<file path="config.mk">
export PLATFORM = ihp-sg13g2
export DESIGN_NAME = mel_log_compress
export DESIGN_NICKNAME = d
export VERILOG_FILES = /design/src/rtl/mel_log_compress.sv
export SDC_FILE = /design/constraint.sdc
export NUM_CORES = 1
export LEC_CHECK = 0
export BUFFER_PORTS_ARGS = -buffer_cell sg13g2_buf_2
export CAP_MARGIN = 20
export CORE_ASPECT_RATIO = 2
export CORE_MARGIN = 20
export CORE_UTILIZATION = 44
export CTS_CLUSTER_SIZE = 5
export DETAILED_ROUTE_END_ITERATION = 8
export PLACE_DENSITY_LB_ADDON = 0.05
export SETUP_SLACK_MARGIN = 0.05
export SYNTH_ARGS = -nofsm -noshare
export SYNTH_HDL_FRONTEND = slang
export SYNTH_SLANG_ARGS = --single-unit
</file>
<file path="constraint.sdc">
create_clock -name clk -period 2.6 [get_ports clk]
set_input_delay 0.52 -clock clk [delete_from_list [all_inputs] [get_ports clk]]
set_output_delay 0.52 -clock clk [all_outputs]
set_load 0.01 [all_outputs]
</file>
<file path="src/rtl/mel_log_compress.sv">
// Log2 compression of mel filterbank energies into the DCT input buffer.
// Sequences frames: last code written -> DCT start pulse -> hold off until DCT done.
module mel_log_compress #(
  parameter int NUM_FILTERS  = 40,
  parameter int ENERGY_WIDTH = 32,
  parameter int OUTPUT_WIDTH = 8,
  parameter int FRAC_BITS    = 2,
  parameter int NF_LOG2      = $clog2(NUM_FILTERS)
) (
  input  logic                    clk,
  input  logic                    rst_n,
  input  logic                    energy_valid_i,
  output logic                    energy_ready_o,
  input  logic [ENERGY_WIDTH-1:0] energy_i,
  input  logic [NF_LOG2-1:0]      energy_ptr_i,
  output logic                    out_valid_o,
  output logic [NF_LOG2-1:0]      frame_ptr_o,
  output logic [OUTPUT_WIDTH-1:0] power_o,
  output logic                    start_o,
  input  logic                    dct_done_i,
  output logic                    ptr_err_o
);
  localparam int MSB_W    = $clog2(ENERGY_WIDTH);
  localparam int CODE_W   = MSB_W + FRAC_BITS;
  localparam int CODE_MAX = 2**(OUTPUT_WIDTH-1) - 1;
  localparam logic [NF_LOG2-1:0] LAST_IDX = NF_LOG2'(NUM_FILTERS - 1);

  typedef enum logic [1:0] {COLLECT, FLUSH, START, WAIT_DCT} state_t;

  state_t             state_q, state_d;
  logic [NF_LOG2-1:0] count_q, count_d;
  logic               accept, last_accept;

  logic                    in_valid_q, in_last_q;
  logic [ENERGY_WIDTH-1:0] in_x_q;
  logic [NF_LOG2-1:0]      in_ptr_q;

  logic                    s1_valid_q, s1_last_q;
  logic [ENERGY_WIDTH-1:0] s1_x_q;
  logic [NF_LOG2-1:0]      s1_ptr_q;
  logic [MSB_W-1:0]        s1_msb_q;

  logic                    out_valid_q, out_last_q, ptr_err_q;
  logic [NF_LOG2-1:0]      frame_ptr_q;
  logic [OUTPUT_WIDTH-1:0] power_q;

  logic [MSB_W-1:0]        msb_d;
  logic [FRAC_BITS-1:0]    frac_d;
  logic [CODE_W-1:0]       code_d;
  logic [OUTPUT_WIDTH-1:0] power_d;

  assign energy_ready_o = (state_q == COLLECT);
  assign accept         = energy_valid_i && energy_ready_o;
  assign last_accept    = accept && (count_q == LAST_IDX);

  always_ff @(posedge clk or negedge rst_n) begin
    if (!rst_n) begin
      state_q <= COLLECT;
      count_q <= '0;
    end else begin
      state_q <= state_d;
      count_q <= count_d;
    end
  end

  always_comb begin
    state_d = state_q;
    count_d = count_q;
    case (state_q)
      COLLECT: begin
        if (accept) begin
          count_d = count_q + NF_LOG2'(1);
          if (last_accept) state_d = FLUSH;
        end
      end
      // The last sample carries a tag so earlier in-flight codes do not trigger START.
      FLUSH:    if (out_valid_q && out_last_q) state_d = START;
      START:    state_d = WAIT_DCT;
      WAIT_DCT: begin
        if (dct_done_i) begin
          state_d = COLLECT;
          count_d = '0;
        end
      end
      default:  state_d = COLLECT;
    endcase
  end

  // Priority encoder: highest set bit wins.
  always_comb begin
    msb_d = '0;
    for (int i = 0; i < ENERGY_WIDTH; i++) begin
      if (in_x_q[i]) msb_d = MSB_W'(i);
    end
  end

  always_comb begin
    frac_d  = FRAC_BITS'({s1_x_q, {FRAC_BITS{1'b0}}} >> s1_msb_q);
    code_d  = {s1_msb_q, frac_d};
    power_d = '0;
    if (s1_x_q != '0) begin
      if (32'(code_d) > 32'(CODE_MAX)) power_d = OUTPUT_WIDTH'(CODE_MAX);
      else                             power_d = OUTPUT_WIDTH'(code_d);
    end
  end

  always_ff @(posedge clk or negedge rst_n) begin
    if (!rst_n) begin
      in_valid_q  <= 1'b0;
      in_last_q   <= 1'b0;
      in_x_q      <= '0;
      in_ptr_q    <= '0;
      s1_valid_q  <= 1'b0;
      s1_last_q   <= 1'b0;
      s1_x_q      <= '0;
      s1_ptr_q    <= '0;
      s1_msb_q    <= '0;
      out_valid_q <= 1'b0;
      out_last_q  <= 1'b0;
      frame_ptr_q <= '0;
      power_q     <= '0;
      ptr_err_q   <= 1'b0;
    end else begin
      in_valid_q  <= accept;
      in_last_q   <= last_accept;
      s1_valid_q  <= in_valid_q;
      s1_last_q   <= in_last_q;
      out_valid_q <= s1_valid_q;
      out_last_q  <= s1_last_q;
      if (accept) begin
        in_x_q   <= energy_i;
        in_ptr_q <= energy_ptr_i;
        if (energy_ptr_i != count_q) ptr_err_q <= 1'b1;
      end
      if (in_valid_q) begin
        s1_x_q   <= in_x_q;
        s1_ptr_q <= in_ptr_q;
        s1_msb_q <= msb_d;
      end
      if (s1_valid_q) begin
        power_q     <= power_d;
        frame_ptr_q <= s1_ptr_q;
      end
    end
  end

  assign out_valid_o = out_valid_q;
  assign frame_ptr_o = frame_ptr_q;
  assign power_o     = power_q;
  assign start_o     = (state_q == START);
  assign ptr_err_o   = ptr_err_q;

endmodule

</file>
==> results.txt, run 1 <==
----------------------------------------------------
[STA]
  Final setup violating endpoints ... 0
  Count of endpoints failing hold in the final timing report ... 0
  Total count of max-transition violations in the final report ... 0
  Worst relative slew slack ... 0.874
  Worst clock skew on the final layout ... about 5 ps
  Final setup margin ... 1060 ps
  Upper clock frequency limit ... 0.651 GHz
  Total Neg Setup Slack ... 0 ps
  Final critical-path required period ... 1540 ps
  Worst-margin pin slew ... 316 ps
  Final period util ... 0.591
  Setup repair after global routing missed its margin ... false
  Max-fanout violation count ... 1

[Min path]
  Hold Startpoint ... in_last_q
  Worst hold stages ... 0
  Hold path endpoint ... s1_last_q
  Type of the tightest min-delay check ... reg2reg

[Setup path]
  Critical Path End Type ... flop
  CP Data Arrival Time ... around 1700 ps
  Crit-path max FO ... 8
  Worst R2R Setup Slack ... 1060 ps
  Register-to-Register Path Depth ... 7
  Path type of the worst setup path ... reg2reg
  Setup crit start kind ... flop
  Reg-to-reg startpoint ... s1_msb_q[2]
  Launching element of the worst setup path ... s1_msb_q[2]
  Req. time, crit path ... 2770 ps
  Reg-to-reg endpoint ... power_o[1]

[Synth]
  Post-synth net total ... approximately 450
  Mean Syn Cell Area ... about 23 um^2
  FF+latch count, synth ... 109
  Cells after synthesis ... 407
  Synth cell types ... 35
  Top FF cell, synth ... sg13g2_dfrbpq_1
  Yosys warnings ... 1
  Cell area after synthesis ... 9170 um^2
  Register area share after synthesis ... 0.582

[Floorplanning]
  Die Wd ... 142 um
  Die ar. ... 34,700 um^2
  Die extent in y ... between 200 and 250 um
  Starting utilization of the core area ... 0.450
  Area inside the core boundary ... 20,400 um^2
  Well-Tap Cells ... 0
  Row count ... 53
  Ports placed on the boundary ... 60

[Clock network]
  Number of gates resized after CTS ... 0
  Post-CTS Setup Bufs ... 0
  Sink count of the clock tree ... 109
  Clock transition at path regs ... 30 ps
  Cell at the root of the clock tree ... sg13g2_buf_8
  Number of buffers created by CTS ... 17
  H-tree lvl count ... 4
  Buffers from clock root to sink, at most ... 2
  Quantity of hold-fixing buffers added after cts ... 0
  Worst-skew pair later-pin latency ... 300 ps
  CTS tree ... done

[Placed design]
  HPWL after DPL ... 13,100 um
  IO buf count ... 58
  Final weighted congestion in routability-driven placement ... 0.495
  Dpl ws ... 876 ps

[Layout]
  Inserted Diodes ... 0
  Final Net Count ... about 540
  Syn-to-layout area delta ... 13.7%
  Most common cell after layout, fill and taps aside ... sg13g2_dfrbpq_1
  Share of final-layout standard cells stronger than drive strength 1 ... 0.161
  Top library cells by usage in the layout, fill and taps aside ... sg13g2_dfrbpq_1, sg13g2_mux2_1, sg13g2_buf_2, sg13g2_o21ai_1, sg13g2_buf_1

[Drt]
  Sum of routed wire segments on Metal2 ... 10,200 um
  Detail Route Metal3 WL ... 6250 um
  Post-detailed-route count of antenna-violating nets ... 0
  Number of design-rule violations left by the first detailed-router iteration ... 151
  Via density per instance ... 6.49
  Routed wire length on Metal4 ... 279 um
  Total Wirelength ... between 15,000 and 20,000 um
  Post-detailed-route wirelength per cell ... 33.7 um
  Vias after detailed routing ... 3,221
  DRC violations left ... 0
  Count of TritonRoute iterations in the first routing pass ... 4

[Global routing]
  Total grt overflow ... 0
  Pin count of the biggest net entering global routing ... 17
  Antenna violations before repair ... 0
  Total global-route track usage ... 0.0694
  Via count of the first global-routing pass ... between 3,000 and 4,000
  Wire length of the first global-routing pass ... 25,500 um

[Outcome]
  Run status ... finished with violations
  Violated checks ... fanout limit

[Pwr]
  Static Leak ... between 600 and 700 nW
  Power density over the cells ... approximately 640 nW/um^2
  IR drop worst, VDD ... 4.01 mV

[Job]
  Max-cap violations ... 0

----------------------------------------------------
==> worst max path at each step <==
stage,end,slack [ps],cells after the start
finish,power_o[1],1060,7
CTS,in_x_q[24],1060,7
global placement,in_x_q[31],920,7
global route,in_x_q[27],930,7
floorplan,in_x_q[16],1390,6
detailed placement,in_x_q[24],880,7
==> flip-flops by register name, summed over array words and instances, names as in the netlist, 2 cells and up <==
register     flops
s1_ptr_q         6
state_q          2
in_ptr_q         6
power_o          7
in_x_q          32
s1_x_q          32
s1_msb_q         5
count_q          6
frame_ptr_o      6
==> kinds of logic (layout without fill, tap and decap cells) <==
kind of cell | Yosys count | count (layout) | synth area share
simple gates | 97 | 97 | 0.0960
compound gates | 62 | 62 | 0.0633
flops | 109 | 109 | 0.582
mux | 89 | 89 | 0.202
other cells | 1 | 1 | 0.000792
buf+inv | 42 | 131 | 0.0441
xor+xnor | 7 | 7 | 0.0111
==> synth_stat cells (all sizes together) (6+ instances only) <==
cell type / count / area share
a22oi: 6 / 0.0071
buf: 24 / 0.032
nor2: 18 / 0.015
nor4: 15 / 0.019
or2: 8 / 0.0079
nand3: 6 / 0.0059
nand2: 24 / 0.019
mux4: 12 / 0.050
a21oi: 17 / 0.017
o21ai: 37 / 0.037
mux2: 77 / 0.15
dfrbpq: 109 / 0.58
nor3: 7 / 0.0069
inv: 18 / 0.012
==> layout make-up <==
cell class	instances	area, um^2
Clock buffer	17	749
Sequential cell	109	5340
Tie cell	1	7.26
Fill cell	1116	9960
Inverter	18	111
Multi-Input combinational cell	255	3420
Timing Repair Buffer	93	782
Clock inverter	3	16.3
==> per-layer routing <==
layer / share of wire / global-route usage / up-vias
Metal5: 0 / 0 / -
Metal4: 0.017 / 0.00135 / 0
Metal3: 0.37 / 0.0910 / 38
Metal2: 0.61 / 0.198 / 1452
Metal1: - / - / 1731
==> where the power goes <==
group          total (W)  internal, W  switching (W)
clock network    0.00139     0.000924       0.000468
logic            0.00143     0.000872       0.000560
registers        0.00381      0.00331       0.000505
total            0.00664      0.00510        0.00153
==> stage by stage <==
stage | hold WS (ps) | util | std cells | instance area, um^2 | total power, W
after detailed placement | 187 | 0.474 | 476 | 9660 | 0.00529
after CTS | 197 | 0.511 | 496 | 10400 | 0.00670
after floorplan | 184 | - | 407 | 9170 | 0.00484
final | 195 | 0.511 | 496 | 10400 | 0.00664
after global placement | 185 | 0.474 | 476 | 9660 | 0.00526
after global routing | 200 | 0.511 | 496 | 10400 | 0.00697
==> worst max-delay path, cell delays in order, from the launching register on <==
cell	delay [ps]
sg13g2_dfrbpq_1	380
sg13g2_buf_1	300
sg13g2_nor2b_1	190
sg13g2_a22oi_1	120
sg13g2_nand2_1	70
sg13g2_o21ai_1	70
sg13g2_mux4_1	210
sg13g2_a21oi_1	70
(Power assumes the default switching activity.)
==> inputs of run 2 (changes only) <==
--- a/config.mk
+++ b/config.mk
@@ -5,6 +5,7 @@
 export SDC_FILE = /design/constraint.sdc
 export NUM_CORES = 1
 export LEC_CHECK = 0
+export ABC_AREA = 1
 export BUFFER_PORTS_ARGS = -buffer_cell sg13g2_buf_2
 export CAP_MARGIN = 20
 export CORE_ASPECT_RATIO = 2
==> constraint.sdc (replaced) <==
create_clock -name clk -period 1.4 [get_ports clk]
set_input_delay 0.28 -clock clk [delete_from_list [all_inputs] [get_ports clk]]
set_output_delay 0.28 -clock clk [all_outputs]
set_load 0.01 [all_outputs]
==> results.txt, run 2 <==
----------------------------------------------------
[Setup path]
  Critical Path End Type ... flop
  Worst path bufs/invs ... 0 (-1)
  Cell at the slowest stage of the critical path ... sg13g2_dfrbpq_1
  Slowest stage delay, CP ... 210 ps (-170 ps)
  Req. time, crit path ... 1580 ps (-1190 ps)
  Path type of the worst setup path ... reg2reg
  Worst R2R Setup Slack ... 40 ps (-1030 ps)
  Category of cells accounting for the largest share of critical-path delay ... simple AND/OR/NAND/NOR gates
  Most used cell along the critical path ... sg13g2_nand2_2
  CP Data Arrival Time ... 1540 ps (-170 ps)
  Crit-path max FO ... 4 (-4)
  Setup crit start kind ... flop

[Layout]
  Syn-to-layout area delta ... 17.4%
  Final Net Count ... 730 (+36%)
  # fillers ... 1,165 (+4.4%)
  Inserted Diodes ... 0 (unchanged)
  Top library cells by usage in the layout, fill and taps aside ... sg13g2_dfrbpq_1, sg13g2_inv_1, sg13g2_buf_2, sg13g2_nand2_1
  Most common cell after layout, fill and taps aside ... sg13g2_dfrbpq_1
  Share of final-layout standard cells stronger than drive strength 1 ... 0.193 (+0.0317)

[STA]
  Final period util ... 0.973 (+0.383)
  Max-fanout violation count ... 1 (unchanged)
  Hold Slack ... 154 ps (-41.2 ps)
  Worst clock skew on the final layout ... 12.5 ps (+7.54 ps)
  Total Neg Setup Slack ... 0 ps (unchanged)
  Setup repair after global routing missed its margin ... true
  Total count of max-transition violations in the final report ... 0 (unchanged)
  Count of endpoints failing hold in the final timing report ... 0 (unchanged)
  Worst-margin pin slew ... 353 ps (+36.6 ps)
  Worst relative slew slack ... 0.859 (-0.0146)
  Final setup violating endpoints ... 0 (unchanged)
  Upper clock frequency limit ... 0.734 GHz (+13%)
  Final critical-path required period ... 1360 ps (-173 ps)

[Outcome]
  Violated checks ... fanout limit
  Run status ... finished with violations

[Drt]
  DRC violations left ... 0 (unchanged)
  Count of TritonRoute iterations in the first routing pass ... 4 (unchanged)
  Post-detailed-route wirelength per cell ... 26.2 um (-22%)
  Total Wirelength ... 18,100 um (+8.2%)
  Vias after detailed routing ... 4,153 (+29%)
  Via density per instance ... 6.03 (-7.2%)
  Post-detailed-route count of antenna-violating nets ... 0 (unchanged)
  Number of design-rule violations left by the first detailed-router iteration ... 267 (+77%)

[Clock network]
  Buffers from clock root to sink, at most ... 2 (unchanged)
  Cell at the root of the clock tree ... sg13g2_buf_8
  Quantity of hold-fixing buffers added after cts ... 0 (unchanged)
  H-tree lvl count ... 4 (unchanged)
  Number of buffers created by CTS ... 17 (unchanged)
  CTS tree ... done
  Clock transition at path regs ... 30 ps (about the same)
  Worst-skew pair later-pin latency ... 300 ps (about the same)
  Sink count of the clock tree ... 109 (unchanged)

[Placed design]
  HPWL after DPL ... 14,700 um (+12%)
  Final weighted congestion in routability-driven placement ... 0.521 (+5.3%)
  IO buf count ... 58 (unchanged)

[Synth]
  Mean Syn Cell Area ... 16.4 um^2 (-27%)
  Cell area after synthesis ... 9390 um^2 (+2.4%)
  Cells after synthesis ... 571 (+40%)
  Share of Yosys cell area claimed by the top area cell type ... 0.569 (-0.0137)
  Yosys warnings ... 1 (unchanged)
  Proportion of synthesized area in mux cells ... 0.0386 (-0.164)
  Most numerous cell in the Yosys netlist ... sg13g2_dfrbpq_1
  Register area share after synthesis ... 0.569 (-0.0137)
  XOR/XNOR share of the synthesized area ... 0.00155 (-0.00954)
  FF+latch count, synth ... 109 (unchanged)
  Compound-cell area share of the yosys netlist ... 0.132 (+0.0683)
  Top cell types by occurrence after synthesis ... sg13g2_dfrbpq_1, sg13g2_inv_1, sg13g2_nand2_1, sg13g2_a21oi_1, sg13g2_o21ai_1
  Top FF cell, synth ... sg13g2_dfrbpq_1
  Simple logic cell fraction of the synthesized area ... 0.179 (+0.0828)
  Main combinational cell family by area after synthesis ... simple AND/OR/NAND/NOR gates
  Yosys top cell by area ... sg13g2_dfrbpq_1
  Post-synth net total ... 613 (+37%)
  Largest cells by area after synthesis ... sg13g2_dfrbpq_1, sg13g2_a21oi_1, sg13g2_o21ai_1
  Synth cell types ... 30 (-14%)

[Pwr]
  Clock network fraction of design power ... 0.210 (about the same)
  Switching part of the total power ... 0.267 (+0.0362)
  Gate power share ... 0.244 (+0.028)
  IR drop worst, VDD ... 27.3 mV (+580%)
  Cell-internal power ... 0.00905 W (+77%)
  Seq pwr share ... 0.546 (-0.029)
  Power density over the cells ... 1120 nW/um^2 (+76%)
  Static Leak ... 660 nW (-4.4%)
  Net switching power figure ... 0.00330 W (+120%)

[Floorplanning]
  Die ar. ... 35,300 um^2 (+1.9%)
  Die extent in y ... 247 um (+1.0%)
  Area inside the core boundary ... 20,600 um^2 (+0.94%)
  Well-Tap Cells ... 0 (unchanged)
  Ports placed on the boundary ... 60 (unchanged)
  Row count ... 53 (unchanged)
  Die Wd ... 143 um (+0.86%)
  Starting utilization of the core area ... 0.456 (+0.00655)

[Job]
  Max-cap violations ... 0 (unchanged)

[Min path]
  Type of the tightest min-delay check ... in2reg

[Global routing]
  Pin count of the biggest net entering global routing ... 17 (unchanged)
  Antenna violations before repair ... 0 (unchanged)
  Total grt overflow ... 0 (unchanged)
  Via count of the first global-routing pass ... 4,288 (+23%)
  Total global-route track usage ... 0.0739 (+0.00450)
  Wire length of the first global-routing pass ... 28,700 um (+12%)

----------------------------------------------------
run 2: final timing paths:
check | start | endpoint | cells after the start
min in group asynchronous | rst_n | in_x_q[11] | 1
max reg2reg | in_x_q[4] | s1_msb_q[0] | 25
max | in_x_q[4] | s1_msb_q[0] | 25
min | energy_i[3] | in_x_q[3] | 3
min reg2reg | in_last_q | s1_last_q | 0
max in group asynchronous | rst_n | in_x_q[16] | 3
run 2: what timing repair did:
| action | in CTS | in global routing |
|---|---|---|
| pin swaps | 0 | 1 |
| gates resized for setup | 4 | 3 |
| setup buffers | 0 | 1 |
| endpoints found under the setup margin | 2 | 3 |
run 2: cell type report:
cell class	count	area, um^2	share of cell area
clock buffers	17	749	0.0680
clock inverters	3	16.3	0.00148
inverters	85	541	0.0490
multi-input cells	349	3290	0.299
flip-flops and latches	109	5350	0.485
tie cells	1	7.26	0.000658
repair buffers	125	1070	0.0974
run 2: cell families (layout without fill, tap and decap cells):
group	count (synthesis)	count (layout)
mux	20	20
xor+xnor	1	1
buf+inv	112	230
simple gates	196	196
compound gates	132	132
other cells	1	1
flops	109	109
run 2: worst reg2reg max path, stage delays in order, from the launching register on:
cell and delay, ps:
sg13g2_dfrbpq_1 210, sg13g2_nor2_2 70, sg13g2_nand2_2 60, sg13g2_nand2_2 40, sg13g2_nand2_2 40, sg13g2_nand2_2 30
sg13g2_nand2_2 40, sg13g2_nand2_2 30, sg13g2_nand2_2 40, sg13g2_nand2_2 30, sg13g2_nand2_2 40, sg13g2_nand2_2 30
sg13g2_nand2_2 50, sg13g2_nand2_2 30, sg13g2_nand2_2 40, sg13g2_nand2_2 30, sg13g2_nand2_2 40, sg13g2_nand2_2 30
sg13g2_nand2_2 50, sg13g2_nand2_2 30, sg13g2_nand2_2 40, sg13g2_nand2_2 30, sg13g2_nand2_2 50, sg13g2_nand2_2 30
sg13g2_nand2_2 50, sg13g2_nand2_2 30
run 2: metrics by stage:
stage	instance area, um^2	cells	total power (W)	util	worst slack (ps)
3_5_place_dp	10200	668	0.00981	0.498	6.02
4_1_cts	11000	688	0.0124	0.535	4.22
5_1_grt	11000	689	0.0131	0.536	-137
2_1_floorplan	9390	571	0.00870	-	131
3_3_place_gp	10200	668	0.00974	0.498	42.8
6_report	11000	689	0.0124	0.536	37.2
run 2: power groups by stage:
stage	Combinational [W]	Clock, W	Sequential, W
after floorplan	0.00211	0	0.00659
after global placement	0.00299	0	0.00675
after detailed placement	0.00303	0	0.00678
after CTS	0.00305	0.00264	0.00676
after global routing	0.00343	0.00275	0.00688
final	0.00302	0.00259	0.00675
run 2: layer usage:
metal	up-vias	routed length [um]	global-route usage
Metal5	-	0	0
Metal4	0	953	0.00752
Metal3	110	7010	0.102
Metal2	1829	10100	0.195
Metal1	2214	-	-
